**config.mk**
```make
export PLATFORM = ihp-sg13g2
export DESIGN_NAME = tlb_ram_ctrl_flat
export DESIGN_NICKNAME = d
export VERILOG_FILES = /design/src/rtl/tlb_ram_ctrl_if.sv /design/src/rtl/tlb_ram_ctrl.sv /design/src/flat_wrapper.sv
export SDC_FILE = /design/constraint.sdc
export NUM_CORES = 1
export LEC_CHECK = 0
export BUFFER_PORTS_ARGS = -buffer_cell sg13g2_buf_2
export CORE_MARGIN = 25
export CORE_UTILIZATION = 41
export DETAILED_ROUTE_END_ITERATION = 10
export GPL_ROUTABILITY_DRIVEN = 0
export MAX_ROUTING_LAYER = Metal4
export PLACE_DENSITY = 0.69
export SYNTH_ARGS = -nofsm -noshare
export SYNTH_HDL_FRONTEND = slang
export SYNTH_SLANG_ARGS = --single-unit
```
**constraint.sdc**
```tcl
create_clock -name clk -period 2.5 [get_ports clk]
set_clock_uncertainty 0.2 [all_clocks]
set_input_delay 0.625 -clock clk [delete_from_list [all_inputs] [get_ports clk]]
set_output_delay 0.625 -clock clk [all_outputs]
set_load 0.01 [all_outputs]
```
**src/rtl/tlb_ram_ctrl_if.sv**
```systemverilog
// Bundle of the lookup/insert/purge handshakes and the TLB RAM port signals.
// The controller uses the slave modport; the pipeline/RAM side uses master.
interface tlb_ram_ctrl_if #(
    parameter int ADR_W  = 3,
    parameter int DATA_W = 48,
    parameter int TAG_W  = 20
);
    logic              lkValid;
    logic              lkReady;
    logic [TAG_W-1:0]  lkTag;
    logic              rspValid;
    logic              rspHit;
    logic [ADR_W-1:0]  rspIdx;
    logic [DATA_W-1:0] rspData;
    logic              insValid;
    logic              insReady;
    logic [DATA_W-1:0] insData;
    logic              purgeReq;
    logic              purgeBusy;
    logic [ADR_W-1:0]  ramReadAdrA;
    logic [ADR_W-1:0]  ramReadAdrB;
    logic [DATA_W-1:0] ramDataOutA;
    logic [DATA_W-1:0] ramDataOutB;
    logic              ramWEnable;
    logic [ADR_W-1:0]  ramWriteAdr;
    logic [DATA_W-1:0] ramDataIn;

    modport slave (
        input  lkValid, lkTag, insValid, insData, purgeReq, ramDataOutA, ramDataOutB,
        output lkReady, rspValid, rspHit, rspIdx, rspData, insReady, purgeBusy,
               ramReadAdrA, ramReadAdrB, ramWEnable, ramWriteAdr, ramDataIn
    );

    modport master (
        output lkValid, lkTag, insValid, insData, purgeReq, ramDataOutA, ramDataOutB,
        input  lkReady, rspValid, rspHit, rspIdx, rspData, insReady, purgeBusy,
               ramReadAdrA, ramReadAdrB, ramWEnable, ramWriteAdr, ramDataIn
    );
endinterface

```
**src/rtl/tlb_ram_ctrl.sv**
```systemverilog
// TLB RAM controller: serialises inserts (round-robin victim), purges and
// two-entries-per-cycle tag scans onto a dual-read/single-write RAM.
// Entry layout (MSB first): valid, 3 rights bits, TAG_W tag, physical page.
module tlb_ram_ctrl #(
    parameter int ENTRIES = 8,
    parameter int ADR_W   = 3,
    parameter int DATA_W  = 48,
    parameter int TAG_W   = 20
) (
    input logic          clk,
    input logic          rst,
    tlb_ram_ctrl_if.slave bus
);
    localparam int TAG_LSB = DATA_W - 4 - TAG_W;

    typedef enum logic [1:0] {IDLE, SCAN, FILL, PURGE} state_t;

    state_t            state;
    logic [TAG_W-1:0]  tagReg;
    logic [ADR_W-1:0]  victim;
    logic [ADR_W-1:0]  adrA;
    logic [ADR_W-1:0]  adrB;
    logic [ADR_W-1:0]  wAdr;
    logic [DATA_W-1:0] wData;
    logic              wEn;
    logic              busy;
    logic              rspValidReg;
    logic              rspHitReg;
    logic [ADR_W-1:0]  rspIdxReg;
    logic [DATA_W-1:0] rspDataReg;
    logic              hitA;
    logic              hitB;
    logic              lastPair;
    logic              insRdy;

    // Tag compare on both read ports and end-of-table detection.
    always_comb begin
        hitA     = bus.ramDataOutA[DATA_W-1] && (bus.ramDataOutA[TAG_LSB +: TAG_W] == tagReg);
        hitB     = bus.ramDataOutB[DATA_W-1] && (bus.ramDataOutB[TAG_LSB +: TAG_W] == tagReg);
        lastPair = (adrB == ADR_W'(ENTRIES - 1));
        insRdy   = (state == IDLE) && !rst && !bus.purgeReq;
    end

    assign bus.insReady    = insRdy;
    assign bus.lkReady     = insRdy && !bus.insValid;
    // Write enable and response strobe are masked by reset so an aborted
    // operation cannot complete in the reset cycle.
    assign bus.ramWEnable  = wEn && !rst;
    assign bus.rspValid    = rspValidReg && !rst;
    assign bus.ramWriteAdr = wAdr;
    assign bus.ramDataIn   = wData;
    assign bus.ramReadAdrA = adrA;
    assign bus.ramReadAdrB = adrB;
    assign bus.rspHit      = rspHitReg;
    assign bus.rspIdx      = rspIdxReg;
    assign bus.rspData     = rspDataReg;
    assign bus.purgeBusy   = busy;

    // Control FSM with registered RAM-side and response outputs.
    always_ff @(posedge clk) begin
        if (rst) begin
            state       <= IDLE;
            tagReg      <= '0;
            victim      <= '0;
            adrA        <= '0;
            adrB        <= '0;
            wAdr        <= '0;
            wData       <= '0;
            wEn         <= 1'b0;
            busy        <= 1'b0;
            rspValidReg <= 1'b0;
            rspHitReg   <= 1'b0;
            rspIdxReg   <= '0;
            rspDataReg  <= '0;
        end else begin
            rspValidReg <= 1'b0;
            case (state)
                IDLE: begin
                    if (bus.purgeReq) begin
                        state <= PURGE;
                        busy  <= 1'b1;
                        wEn   <= 1'b1;
                        wAdr  <= '0;
                        wData <= '0;
                    end else if (bus.insValid) begin
                        state <= FILL;
                        wEn   <= 1'b1;
                        wAdr  <= victim;
                        wData <= bus.insData;
                    end else if (bus.lkValid) begin
                        state  <= SCAN;
                        tagReg <= bus.lkTag;
                        adrA   <= '0;
                        adrB   <= ADR_W'(1);
                    end
                end
                SCAN: begin
                    if (hitA || hitB || lastPair) begin
                        state       <= IDLE;
                        rspValidReg <= 1'b1;
                        rspHitReg   <= hitA || hitB;
                        rspIdxReg   <= hitA ? adrA : (hitB ? adrB : '0);
                        rspDataReg  <= hitA ? bus.ramDataOutA : (hitB ? bus.ramDataOutB : '0);
                        adrA        <= '0;
                        adrB        <= '0;
                    end else begin
                        adrA <= adrA + ADR_W'(2);
                        adrB <= adrB + ADR_W'(2);
                    end
                end
                FILL: begin
                    state  <= IDLE;
                    wEn    <= 1'b0;
                    victim <= victim + ADR_W'(1);
                end
                PURGE: begin
                    if (wAdr == ADR_W'(ENTRIES - 1)) begin
                        state  <= IDLE;
                        wEn    <= 1'b0;
                        busy   <= 1'b0;
                        wAdr   <= '0;
                        victim <= '0;
                    end else begin
                        wAdr <= wAdr + ADR_W'(1);
                    end
                end
            endcase
        end
    end
endmodule

```
**src/flat_wrapper.sv**
```systemverilog
// flat-port wrapper written by rule: the top's interface ports become plain ports
module tlb_ram_ctrl_flat 
#(
    parameter int ENTRIES = 8,
    parameter int ADR_W   = 3,
    parameter int DATA_W  = 48,
    parameter int TAG_W   = 20
)
  (clk, rst, bus_lkValid, bus_lkTag, bus_insValid, bus_insData, bus_purgeReq, bus_ramDataOutA, bus_ramDataOutB, bus_lkReady, bus_rspValid, bus_rspHit, bus_rspIdx, bus_rspData, bus_insReady, bus_purgeBusy, bus_ramReadAdrA, bus_ramReadAdrB, bus_ramWEnable, bus_ramWriteAdr, bus_ramDataIn);
  tlb_ram_ctrl_if #(.ADR_W(ADR_W), .DATA_W(DATA_W), .TAG_W(TAG_W)) bus_i ();
  input logic clk;
  input logic rst;
  input wire logic [$bits(bus_i.lkValid)-1:0] bus_lkValid;
  input wire logic [$bits(bus_i.lkTag)-1:0] bus_lkTag;
  input wire logic [$bits(bus_i.insValid)-1:0] bus_insValid;
  input wire logic [$bits(bus_i.insData)-1:0] bus_insData;
  input wire logic [$bits(bus_i.purgeReq)-1:0] bus_purgeReq;
  input wire logic [$bits(bus_i.ramDataOutA)-1:0] bus_ramDataOutA;
  input wire logic [$bits(bus_i.ramDataOutB)-1:0] bus_ramDataOutB;
  output wire logic [$bits(bus_i.lkReady)-1:0] bus_lkReady;
  output wire logic [$bits(bus_i.rspValid)-1:0] bus_rspValid;
  output wire logic [$bits(bus_i.rspHit)-1:0] bus_rspHit;
  output wire logic [$bits(bus_i.rspIdx)-1:0] bus_rspIdx;
  output wire logic [$bits(bus_i.rspData)-1:0] bus_rspData;
  output wire logic [$bits(bus_i.insReady)-1:0] bus_insReady;
  output wire logic [$bits(bus_i.purgeBusy)-1:0] bus_purgeBusy;
  output wire logic [$bits(bus_i.ramReadAdrA)-1:0] bus_ramReadAdrA;
  output wire logic [$bits(bus_i.ramReadAdrB)-1:0] bus_ramReadAdrB;
  output wire logic [$bits(bus_i.ramWEnable)-1:0] bus_ramWEnable;
  output wire logic [$bits(bus_i.ramWriteAdr)-1:0] bus_ramWriteAdr;
  output wire logic [$bits(bus_i.ramDataIn)-1:0] bus_ramDataIn;
  assign bus_i.lkValid = bus_lkValid;
  assign bus_i.lkTag = bus_lkTag;
  assign bus_i.insValid = bus_insValid;
  assign bus_i.insData = bus_insData;
  assign bus_i.purgeReq = bus_purgeReq;
  assign bus_i.ramDataOutA = bus_ramDataOutA;
  assign bus_i.ramDataOutB = bus_ramDataOutB;
  assign bus_lkReady = bus_i.lkReady;
  assign bus_rspValid = bus_i.rspValid;
  assign bus_rspHit = bus_i.rspHit;
  assign bus_rspIdx = bus_i.rspIdx;
  assign bus_rspData = bus_i.rspData;
  assign bus_insReady = bus_i.insReady;
  assign bus_purgeBusy = bus_i.purgeBusy;
  assign bus_ramReadAdrA = bus_i.ramReadAdrA;
  assign bus_ramReadAdrB = bus_i.ramReadAdrB;
  assign bus_ramWEnable = bus_i.ramWEnable;
  assign bus_ramWriteAdr = bus_i.ramWriteAdr;
  assign bus_ramDataIn = bus_i.ramDataIn;
  tlb_ram_ctrl #(.ENTRIES(ENTRIES), .ADR_W(ADR_W), .DATA_W(DATA_W), .TAG_W(TAG_W)) u_core (.clk(clk), .rst(rst), .bus(bus_i));
endmodule
```
# [After elaboration in Yosys (flattened, before gate mapping)]
# Index checks and enable logic that the tools add are counted.
# W data, S select, Z words.
[classes] add_sub_neg=4 eq_ne=15 mux=35 bitwise_logic=3 reduce_logical=28
[op_table] op="$mux W48" count=4
[op_table] op="$mux W3" count=14
[op_table] op="$eq A20 B20 Y1" count=2
[op_table] op="$pmux W3 S2" count=4
[op_table] op="$mux W2" count=5
[op_table] op="$reduce_and A3 Y1" count=3
[op_table] op="$ne A2 B2 Y1 const B" count=4
[op_table] op="$pmux W2 S4" count=1
[op_table] op="$reduce_and A2 Y1" count=4
[op_table] op="$reduce_and A4 Y1" count=2
[op_table] op="$reduce_bool A2 Y1" count=4
[op_table] op="$logic_and A1 B1 Y1" count=7
[op_table] op="$add A3 B1 Y3 const B" count=2
[op_table] op="$add A3 B2 Y3 const B" count=2
[op_table] op="$eq A3 B3 Y1 const B" count=2
[op_table] op="$mux W1" count=5
[op_table] op="$eq A2 B2 Y1 const B" count=2
[op_table] op="$ne A2 B1 Y1 const B" count=2
[op_table] op="$ne A4 B4 Y1 const B" count=1
[op_table] op="$logic_not A1 Y1" count=3
[op_table] op="$ne A3 B3 Y1 const B" count=1
[op_table] op="$not A1 Y1" count=3
[op_table] op="$pmux W1 S3" count=1
[op_table] op="$reduce_bool A3 Y1" count=1
[op_table] op="5 further kinds" count=6
[totals] regBits=137 in_bits=169 output_inout_bits=114 wordCells=98

# [Logic depth before layout (Yosys ltp)]
# Gate-level depths: netlist of run 1.
[logic_depth] depth_word=6 depth_mapped=8 mapped_depth_nobuf=6

# [Worst setup path after synthesis of run 1]
# Ideal clock, no wire load.
[synth_timing] kind="input to output" start="input port rst" end="output port bus_ramWEnable" t_arrival_ps=1147 required_ps=1675 path_slack_ps=528 stages=4 path_buffers=3 path_cell_list="buf_1 > buf_1 > buf_1 > nor2b_1"
[synth_via] elab_chain_cells=2
[synth_lines] element="start, declared" line_no="flat_wrapper.sv:12" rtl="input logic rst;"
[synth_lines] element="$logic_not A1 Y1" line_no="tlb_ram_ctrl.sv:48" rtl="assign bus.ramWEnable = wEn && !rst;"
[synth_lines] element="$logic_and A1 B1 Y1" line_no="tlb_ram_ctrl.sv:48"
[synth_lines] element="end, declared" line_no="flat_wrapper.sv:29" rtl="output wire logic [$bits(bus_i.ramWEnable)-1:0] bus_ramWEnable;"
# No other way between the ends.

# [Worst setup path in the final report of run 1]
[layout_timing] start="register u_core.state[1]" end="output port bus_lkReady"
[layout_via] elab_chain_cells=4
[layout_lines] element="start, declared" line_no="tlb_ram_ctrl.sv:18" rtl="state_t state;"
[layout_lines] element="start signal, assigned" line_no="tlb_ram_ctrl.sv:62" rtl="state <= IDLE;"
[layout_lines] element="start signal, assigned" line_no="tlb_ram_ctrl.sv:80" rtl="state <= PURGE;"
[layout_lines] element="start signal, assigned" line_no="tlb_ram_ctrl.sv:86" rtl="state <= FILL;"
[layout_lines] element="$logic_not A2 Y1" line_no="tlb_ram_ctrl.sv:41" rtl="insRdy = (state == IDLE) && !rst && !bus.purgeReq;"
[layout_lines] element="$logic_and A1 B1 Y1 (2 in series)" line_no="tlb_ram_ctrl.sv:41"
[layout_lines] element="$logic_and A1 B1 Y1" line_no="tlb_ram_ctrl.sv:45" rtl="assign bus.lkReady = insRdy && !bus.insValid;"
[layout_lines] element="end, declared" line_no="flat_wrapper.sv:20" rtl="output wire logic [$bits(bus_i.lkReady)-1:0] bus_lkReady;"
# No other way between the ends.

==> flow_summary.json, run 1 <==
{
  "overflow": 0,
  "drc": 0,
  "vias_per_cell": 5.55,
  "dr_total_vias": 6354,
  "cp-end-kind": "output pin",
  "wire_per_inst_um": 30.4,
  "drv_fanout": 1,
  "detailedPlace.worstSlack_ns": 0.164,
  "first_iter_violations": 302,
  "synth_compound_area_share_pct": 13.1,
  "fp-row-count": 45,
  "start_util_pct": 41.9,
  "min_from": "u_core.bus.ramDataIn[24]",
  "final_max_slew_viol_count": 0,
  "antenna_found_initial": 0,
  "period_share_pct": 84.5,
  "r2r_end": "u_core.bus.rspData[10]",
  "power_density_mw_per_mm2": 352,
  "status": "complete, but fails checks",
  "drive_above_1_share_pct": 30.0,
  "die_h_um": 223,
  "root_buffer": "buf_8",
  "pin_count": 283,
  "period_needed_ns": 2.11,
  "final-hold-violation-count": 0,
  "total_power_mw": 6.18,
  "area_growth_pct": 42.5,
  "post-dp-hpwl_mm": 28.7,
  "slowest_stage": "nor4_1",
  "clk_path_buf_depth": 3,
  "postCtsSetupBuffers": 0,
  "r2r_start": "u_core.tagReg[11]",
  "yosys-mux-area-fraction_pct": 7.23,
  "ant_nets": 0,
  "num-nets-final": 1309,
  "p_leak_nw": 850,
  "fp.dieArea_mm2": 0.0498,
  "setup_viol": 0,
  "reg2reg_depth": 8,
  "die_w_um": 223,
  "dr.pass1.iters": 4,
  "violations": "fanout limit",
  "slew_headroom_pct": 88.3,
  "ctsResizeCount": 0,
  "synth.avg_cell_area_um2": 18.9,
  "synth_comb_area_leader": "simple AND/OR/NAND/NOR gates",
  "drv_cap": 0,
  "yosysSeqAreaShare_pct": 53.8,
  "postCtsHoldBufs": 0,
  "cp-start-kind": "flip-flop",
  "crit_type": "reg -> out",
  "critPathRequiredTime_ns": 1.67,
  "cts_buffers": 49,
  "hold_end": "u_core.bus.ramDataIn[24]",
  "syn-instance-count": 650,
  "grt_usage_pct": 12.6,
  "io_buffers": 281,
  "ys_types": 33,
  "fin_tns_setup_ns": 0,
  "core_area_mm2": 0.0294,
  "grt_pass1_vias": 6775,
  "crit_fanout": 7,
  "clk_latency_ns": 0.37,
  "peakVddDrop_mv": 9.02,
  "tightestPinTransition_ns": 0.293,
  "rsz0062_at_grt": "false",
  "synth_seq_cells": 135,
  "critPathBufInv": 2,
  "htree_levels": 5,
  "synth-xor-area-share_pct": 5.07,
  "cts_tree": "done",
  "reg2reg_slack_ns": 0.61,
  "cts.sinks": 135,
  "syn_area_mm2": 0.0123,
  "antennaDiodeCount": 0,
  "min_path_cells": 2,
  "tapCellCount": 0,
  "hp-class": "reg -> reg",
  "crit_path_cell_trace": "buf_1 > nor4_1 > and2_1 > buf_2",
  "cp.arrival_ns": 1.29,
  "max_stage_delay_ns": 0.30,
  "fmax_mhz": 473,
  "synthSimpleGateAreaFrac_pct": 16.5,
  "setup_slack_ns": 0.387,
  "grt_max_degree": 17,
  "synth_top_flop_cell": "dfrbpq_1",
  "path_clk_slew_ns": 0.02,
  "grt_first_pass_wirelength_mm": 50.9,
  "wirelength_mm": 34.8,
  "cp_top_family": "simple AND/OR/NAND/NOR gates",
  "yosysWarnings": 1
}
==> metrics by stage <==
stage	instance area, µm²	cells	utilization [%]	hold WS (ns)
CTS	17500	1145	59.6	0.101
detailed placement	16000	1089	54.4	0.0932
global placement	16000	1089	54.4	0.0866
finish	17500	1145	59.6	0.101
floorplan	13300	784	-	0.0757
global route	17500	1145	59.6	0.115
==> how the worst max path moves through the flow <==
stage / cells after the start / slack (ns) / end / startpoint
detailed placement: 9 / 0.16 / u_core.bus.rspData[10] / bus_ramDataOutA[35]
global route: 4 / 0.18 / bus_lkReady / u_core.state[1]
finish: 4 / 0.39 / bus_lkReady / u_core.state[1]
global placement: 9 / 0.21 / u_core.bus.rspData[45] / bus_ramDataOutA[35]
floorplan: 4 / 0.53 / bus_ramWEnable / rst
CTS: 4 / 0.32 / bus_lkReady / u_core.state[1]
==> area by class of cell <==
type	instances	area [µm²]
clock buffer	49	1500
clock inverter	7	38.1
fill	1608	11900
inverter	7	38.1
multi-input combinational	446	5150
sequential	135	6610
tie	136	987
timing repair buffer	365	3200
==> registers in the layout (all words and copies together) (netlist names) <==
| name | cells |
|---|---|
| u_core.state | 2 |
| u_core.tagReg | 20 |
| u_core.victim | 3 |
| u_core.bus.ramReadAdrA | 2 |
| u_core.bus.ramReadAdrB | 3 |
| u_core.bus.ramWriteAdr | 3 |
| u_core.rspValidReg | 1 |
| u_core.wEn | 1 |
| u_core.bus.purgeBusy | 1 |
| u_core.bus.rspData | 48 |
| u_core.bus.rspIdx | 3 |
| u_core.bus.ramDataIn | 48 |
==> cell usage after synthesis, types with 4 or more instances <==
master,count,area [µm²]
a21o_1,51,648
a21oi_1,34,308
a22oi_1,51,553
and4_1,50,726
buf_1,50,363
buf_2,6,54.4
dfrbpq_1,135,6610
inv_1,7,38.1
mux2_1,49,889
nand2_1,51,370
nand3_1,11,99.8
nand4_1,12,131
nor2_1,60,435
nor3_1,5,45.4
nor4_1,4,43.5
o21ai_1,8,72.6
xnor2_1,38,552
xor2_1,5,72.6
==> power by group <==
group          internal, mW  switching [mW]
logic                 0.189           0.239
clock network          1.90           0.791
registers              3.02          0.0352
==> worst reg2reg max path, delay by kind of cell, from the launching register on <==
kind                   cells  stage delay, ns
AND/OR/NAND/NOR            3            0.53
AO/OA/AOI/OAI              2            0.37
buffers and inverters      2            0.31
flip-flops                 1            0.22
XOR/XNOR                   1            0.15
==> logic make-up (layout without fill, tap and decap cells) <==
group | after synthesis | after routing
buffers and inverters | 67 | 428
flip-flops | 135 | 135
AND/OR/NAND/NOR | 208 | 208
multiplexers | 49 | 49
AO/OA/AOI/OAI | 146 | 146
other | 2 | 136
XOR/XNOR | 43 | 43
==> metal layers <==
metal / track usage [%] / up-vias / wire length [µm]
Metal3: 14.5 / 139 / 15400
Metal5: - / - / 0
Metal2: 22.6 / 2922 / 18500
Metal1: - / 3293 / -
Metal4: 0 / 0 / 909
==> placed cells by master (no fill, tap or decap), drive strengths merged <==
cell    synthesis  layout
nor2           60      60
or3             1       1
mux2           49      49
nor2b           2       2
xnor2          38      38
nand3          11      11
buf            60     414
nand2          52      52
xor2            5       5
a22oi          51      51
and4           50      50
a21oi          35      35
nor4            6       6
dfrbpq        135     135
nand4          12      12
or2             2       2
inv             7      14
and3            1       1
a221oi          1       1
and2            3       3
o21ai           8       8
tiehi           1     135
tielo           1       1
nand2b          2       2
nor3            6       6
a21o           51      51
Note: power is estimated with default switching activity, not from simulation.
==> run 2: changes to the inputs <==
==> constraint.sdc (replaced) <==
create_clock -name clk -period 2.1 [get_ports clk]
set_clock_uncertainty 0.2 [all_clocks]
set_input_delay 0.525 -clock clk [delete_from_list [all_inputs] [get_ports clk]]
set_output_delay 0.525 -clock clk [all_outputs]
set_load 0.01 [all_outputs]
==> run 2 against run 1 <==
Against the previous run:
- the run still ends with fanout limit unresolved
- sequential share of layout area down 0.35 points
- routed wire length down 1.9%
- die area unchanged
- worst setup slack worse by 0.22 ns
- non-clock buffer count up 8
- clock power up 19%
- sequential cell count unchanged
- power up 19%
==> flow_summary.json, run 2 (synthesized netlist as in run 1, its figures left out) <==
{
  "first_iter_violations": 285,
  "tightestPinTransition_ns": 0.286,
  "reg2reg_depth": 8,
  "min_path_cells": 2,
  "crit_type": "reg -> out",
  "rsz0062_at_grt": "false",
  "grt_usage_pct": 12.2,
  "stdcell_count": 1153,
  "antennaDiodeCount": 0,
  "cp.arrival_ns": 1.21,
  "peakVddDrop_mv": 6.21,
  "pin_count": 283,
  "status": "complete, but fails checks",
  "postCtsSetupBuffers": 0,
  "io_buffers": 281,
  "clk_latency_ns": 0.36,
  "ant_nets": 0,
  "cts_buffers": 49,
  "grt_max_degree": 17,
  "vias_per_cell": 5.35,
  "fp.dieArea_mm2": 0.0498,
  "final-hold-violation-count": 0,
  "hp-class": "reg -> reg",
  "critPathBufInv": 2,
  "p_leak_nw": 851,
  "grt_first_pass_wirelength_mm": 49.3,
  "wirelength_mm": 34.1,
  "cp_top_family": "buffers and inverters",
  "power_density_mw_per_mm2": 415,
  "path_clk_slew_ns": 0.02,
  "clk_path_buf_depth": 3,
  "slowest_stage": "nor4_1",
  "root_buffer": "buf_8",
  "drc": 0,
  "hold_end": "u_core.wEn",
  "place_inst": 1097,
  "final_max_slew_viol_count": 0,
  "max_stage_delay_ns": 0.30,
  "fmax_mhz": 517,
  "drv_cap": 0,
  "fp-row-count": 45,
  "period_needed_ns": 1.93,
  "violations": "fanout limit",
  "crit_path_cell_trace": "buf_1 > nor4_1 > buf_2",
  "drv_fanout": 1,
  "overflow": 0,
  "total_power_mw": 7.34,
  "core_area_mm2": 0.0294,
  "slew_headroom_pct": 88.6,
  "post-dp-hpwl_mm": 28.5,
  "grt_pass1_vias": 6594,
  "die_h_um": 223,
  "cts_tree": "done",
  "min_from": "u_core.wEn",
  "wire_per_inst_um": 29.6,
  "nFillCells": 1566,
  "fin_tns_setup_ns": 0,
  "cp-start-kind": "flip-flop",
  "setup_viol": 0,
  "dr_total_vias": 6171,
  "cts.sinks": 135,
  "dr.pass1.iters": 4,
  "tapCellCount": 0,
  "period_share_pct": 92.1,
  "cp-end-kind": "output pin",
  "r2r_start": "u_core.tagReg[13]",
  "start_util_pct": 41.9,
  "num-nets-final": 1317,
  "drive_above_1_share_pct": 31.0,
  "area_growth_pct": 43.8,
  "r2r_end": "u_core.bus.rspData[22]",
  "htree_levels": 5,
  "crit_fanout": 7,
  "antenna_found_initial": 0,
  "die_w_um": 223,
  "reg2reg_slack_ns": 0.34,
  "mostFrequentLayoutCell": "buf_2",
  "critPathRequiredTime_ns": 1.37,
  "mostFrequentLayoutCells": "buf_2 (291), dfrbpq_1 (135), tiehi (135)"
}
[run 2: power by group]
| group | internal (mW) | total [mW] | switching [mW] |
|---|---|---|---|
| clock | 2.26 | 3.19 | 0.927 |
| combinational | 0.228 | 0.510 | 0.283 |
| sequential | 3.59 | 3.64 | 0.0417 |
| total | 6.09 | 7.34 | 1.25 |
[run 2: tightest hold or removal path, delay by kind of cell (launching register included)]
kind	cells	cell delay, ns
flip-flops	1	0.17
AO/OA/AOI/OAI	1	0.05
AND/OR/NAND/NOR	1	0.03
[run 2: how the worst max path moves through the flow]
stage | from | to | slack [ns] | depth (start not counted)
floorplan | bus_ramDataOutA[37] | u_core.bus.rspData[18] | 0.27 | 8
global route | u_core.state[1] | bus_lkReady | 0.04 | 4
CTS | u_core.state[1] | bus_lkReady | 0.05 | 4
detailed placement | bus_ramDataOutA[36] | u_core.bus.rspData[14] | -0.01 | 9
finish | u_core.state[1] | bus_insReady | 0.17 | 3
global placement | bus_ramDataOutA[36] | u_core.bus.rspData[18] | 0.01 | 9
[run 2: layout make-up]
class / count / area [µm²] / share of cell area, %
flip-flops and latches: 135 / 6610 / 37.4
multi-input cells: 446 / 5170 / 29.2
repair buffers: 373 / 3350 / 18.9
clock buffers: 49 / 1500 / 8.50
tie cells: 136 / 987 / 5.58
clock inverters: 7 / 38.1 / 0.215
inverters: 7 / 38.1 / 0.215
[run 2: timing repair]
| item | CTS | global route |
|---|---|---|
| hold buffers | 0 | 0 |
| endpoints found under the setup margin | 0 | 1 |
| gates resized for setup | 0 | 1 |
| hold endpoints to repair | 0 | 0 |
[run 2: routing by layer]
| metal | part of all wire (%) | wire length, µm | track usage, % |
|---|---|---|---|
| Metal5 | 0 | 0 | - |
| Metal2 | 54 | 18300 | 22.0 |
| Metal4 | 2.3 | 800 | 0.0863 |
| Metal3 | 44 | 15000 | 14.0 |
[run 2: stage by stage]
step                      hold WS (ns)  cell area, µm²  utilization (%)  setup WS (ns)
after global routing             0.109           17700             60.2         0.0436
after floorplan                 0.0757           13300                -          0.273
after global placement          0.0844           16100             54.9         0.0104
after CTS                       0.0977           17700             60.2         0.0483
final                           0.0953           17700             60.2          0.167
after detailed placement        0.0914           16100             54.9        -0.0142
==> run 3: changes to the inputs <==
--- a/config.mk
+++ b/config.mk
@@ -6,8 +6,10 @@
 export NUM_CORES = 1
 export LEC_CHECK = 0
 export BUFFER_PORTS_ARGS = -buffer_cell sg13g2_buf_2
+export CORE_ASPECT_RATIO = 0.6
 export CORE_MARGIN = 25
 export CORE_UTILIZATION = 41
+export CTS_BUF_LIST = sg13g2_buf_4 sg13g2_buf_8 sg13g2_buf_16
 export DETAILED_ROUTE_END_ITERATION = 10
 export GPL_ROUTABILITY_DRIVEN = 0
 export MAX_ROUTING_LAYER = Metal4
==> run 3 against run 2 <==
Against the previous run:
- the flow still finishes with violations (fanout limit)
- hold slack gained 0.0024 ns
- global-route usage is 0.095 points higher
- combinational power grew 2%
- routed wire length is 1.3% higher
- largest cell class unchanged
- critical path depth rose by 1
- largest power group unchanged
- highest routed layer unchanged
- sequential share of layout area shrank 0.47 points
- die area increased by 1.1%
- worst setup slack got worse by 0.016 ns
- via count increased by 0.65%
==> flow_summary.json, run 3 (synthesized netlist as in run 1, its figures left out) <==
{
  "status": "complete, but fails checks",
  "violations": "fanout limit",
  "overflow": 0,
  "routed.top_layer": "Metal4",
  "power_density_mw_per_mm2": 412,
  "metal4_length_um": 250,
  "die_w_um": 274,
  "io_buffers": 281,
  "start_util_pct": 41.7,
  "ctsResizeCount": 0,
  "dr.pass1.iters": 4,
  "fin_area_mm2": 0.0179,
  "seq_area_mm2": 0.00661,
  "postCtsHoldBufs": 0,
  "cp.arrival_ns": 1.22,
  "post-dp-hpwl_mm": 29.0,
  "core_area_mm2": 0.0295,
  "htree_levels": 5,
  "min_path_cells": 2,
  "hp-class": "reg -> reg",
  "antennaDiodeCount": 0,
  "vias_per_cell": 5.35,
  "placed_cell_area_mm2": 0.0164,
  "final_max_slew_viol_count": 0,
  "path_clk_slew_ns": 0.02,
  "r2r_end": "u_core.bus.rspData[20]",
  "stdcell_count": 1161,
  "grt_first_pass_wirelength_mm": 50.5,
  "fp-row-count": 35,
  "drv_fanout": 1,
  "drc": 0,
  "reg2reg_slack_ns": 0.20,
  "postCtsSetupBuffers": 0,
  "area_growth_pct": 45.6,
  "multi_input_area_mm2": 0.00515,
  "hold_end": "u_core.wEn",
  "tapCellCount": 0,
  "p_leak_nw": 855,
  "tightestPinTransition_ns": 0.352,
  "rsz0062_at_grt": "false",
  "antenna_found_initial": 0,
  "final-hold-violation-count": 0,
  "routed-wl-metal3_mm": 15.2,
  "drv_cap": 0,
  "grt_usage_pct": 12.3,
  "root_buffer": "buf_8",
  "grt_pass1_vias": 6868,
  "die_h_um": 184,
  "clk_path_buf_depth": 3,
  "pin_count": 283,
  "ant_nets": 0,
  "clk_latency_ns": 0.37,
  "place_inst": 1105,
  "drive_above_1_share_pct": 31.8,
  "critPathRequiredTime_ns": 1.37,
  "period_needed_ns": 1.95,
  "grt_max_degree": 17,
  "crit_fanout": 5,
  "cts_tree": "done",
  "crit_type": "in -> out",
  "wire_per_inst_um": 29.8,
  "peakVddDrop_mv": 6.71,
  "setup_viol": 0,
  "first_iter_violations": 252,
  "slew_headroom_pct": 86.0,
  "fmax_mhz": 513,
  "cp-start-kind": "input pin",
  "startpoint": "bus_purgeReq",
  "wirelength_mm": 34.5,
  "post-route-util_pct": 60.7,
  "fp.dieArea_mm2": 0.0504,
  "num-nets-final": 1325,
  "mostFrequentLayoutCell": "buf_2",
  "setup_slack_ns": 0.150,
  "cp-end-kind": "output pin",
  "nFillCells": 1544,
  "total_power_mw": 7.38,
  "mostFrequentLayoutCells": "buf_2 (290), dfrbpq_1 (135), tiehi (135)",
  "min_from": "u_core.wEn",
  "r2r_start": "u_core.tagReg[0]",
  "cts.sinks": 135,
  "detailedPlace.worstSlack_ns": -0.182,
  "period_share_pct": 92.8,
  "wl_metal2_mm": 19.1,
  "dr_total_vias": 6211,
  "cts_buffers": 49,
  "reg2reg_depth": 8
}
## run 3: cell type report
class,count,share of cell area (%)
Sequential cell,135,36.9
Clock inverter,7,0.213
Timing Repair Buffer,381,20.0
Inverter,7,0.213
Multi-Input combinational cell,446,28.8
Clock buffer,49,8.39
Tie cell,136,5.51
## run 3: report_power, final
part,total [mW],internal [mW],switching (mW)
sequential,3.64,3.59,0.0423
combinational,0.518,0.229,0.288
clock,3.23,2.26,0.964
## run 3: metrics by stage
stage,setup TNS [ns],hold WS (ns)
floorplan,0,0.0757
global placement,-3.48,0.0850
CTS,0,0.0999
detailed placement,-7.21,0.0865
finish,0,0.0977
global route,0,0.107
## run 3: worst max-delay path, stage by stage
cell    delay (ns)
buf_2         0.08
nor4_1        0.31
and2_1        0.20
buf_2         0.11
## run 3: how the worst max path moves through the flow
stage	to	slack (ns)	cells past startpoint
finish	bus_lkReady	0.15	4
global route	u_core.bus.rspData[22]	0.02	8
CTS	bus_lkReady	0.14	3
detailed placement	u_core.bus.rspData[36]	-0.18	9
global placement	u_core.bus.rspData[29]	-0.09	9
floorplan	u_core.bus.rspData[18]	0.27	8
## run 3: routing by layer
layer / vias to the layer above / GRT usage (%)
Metal1: 3332 / -
Metal2: 2818 / 22.0
Metal5: - / -
Metal4: 0 / 0
Metal3: 61 / 14.3
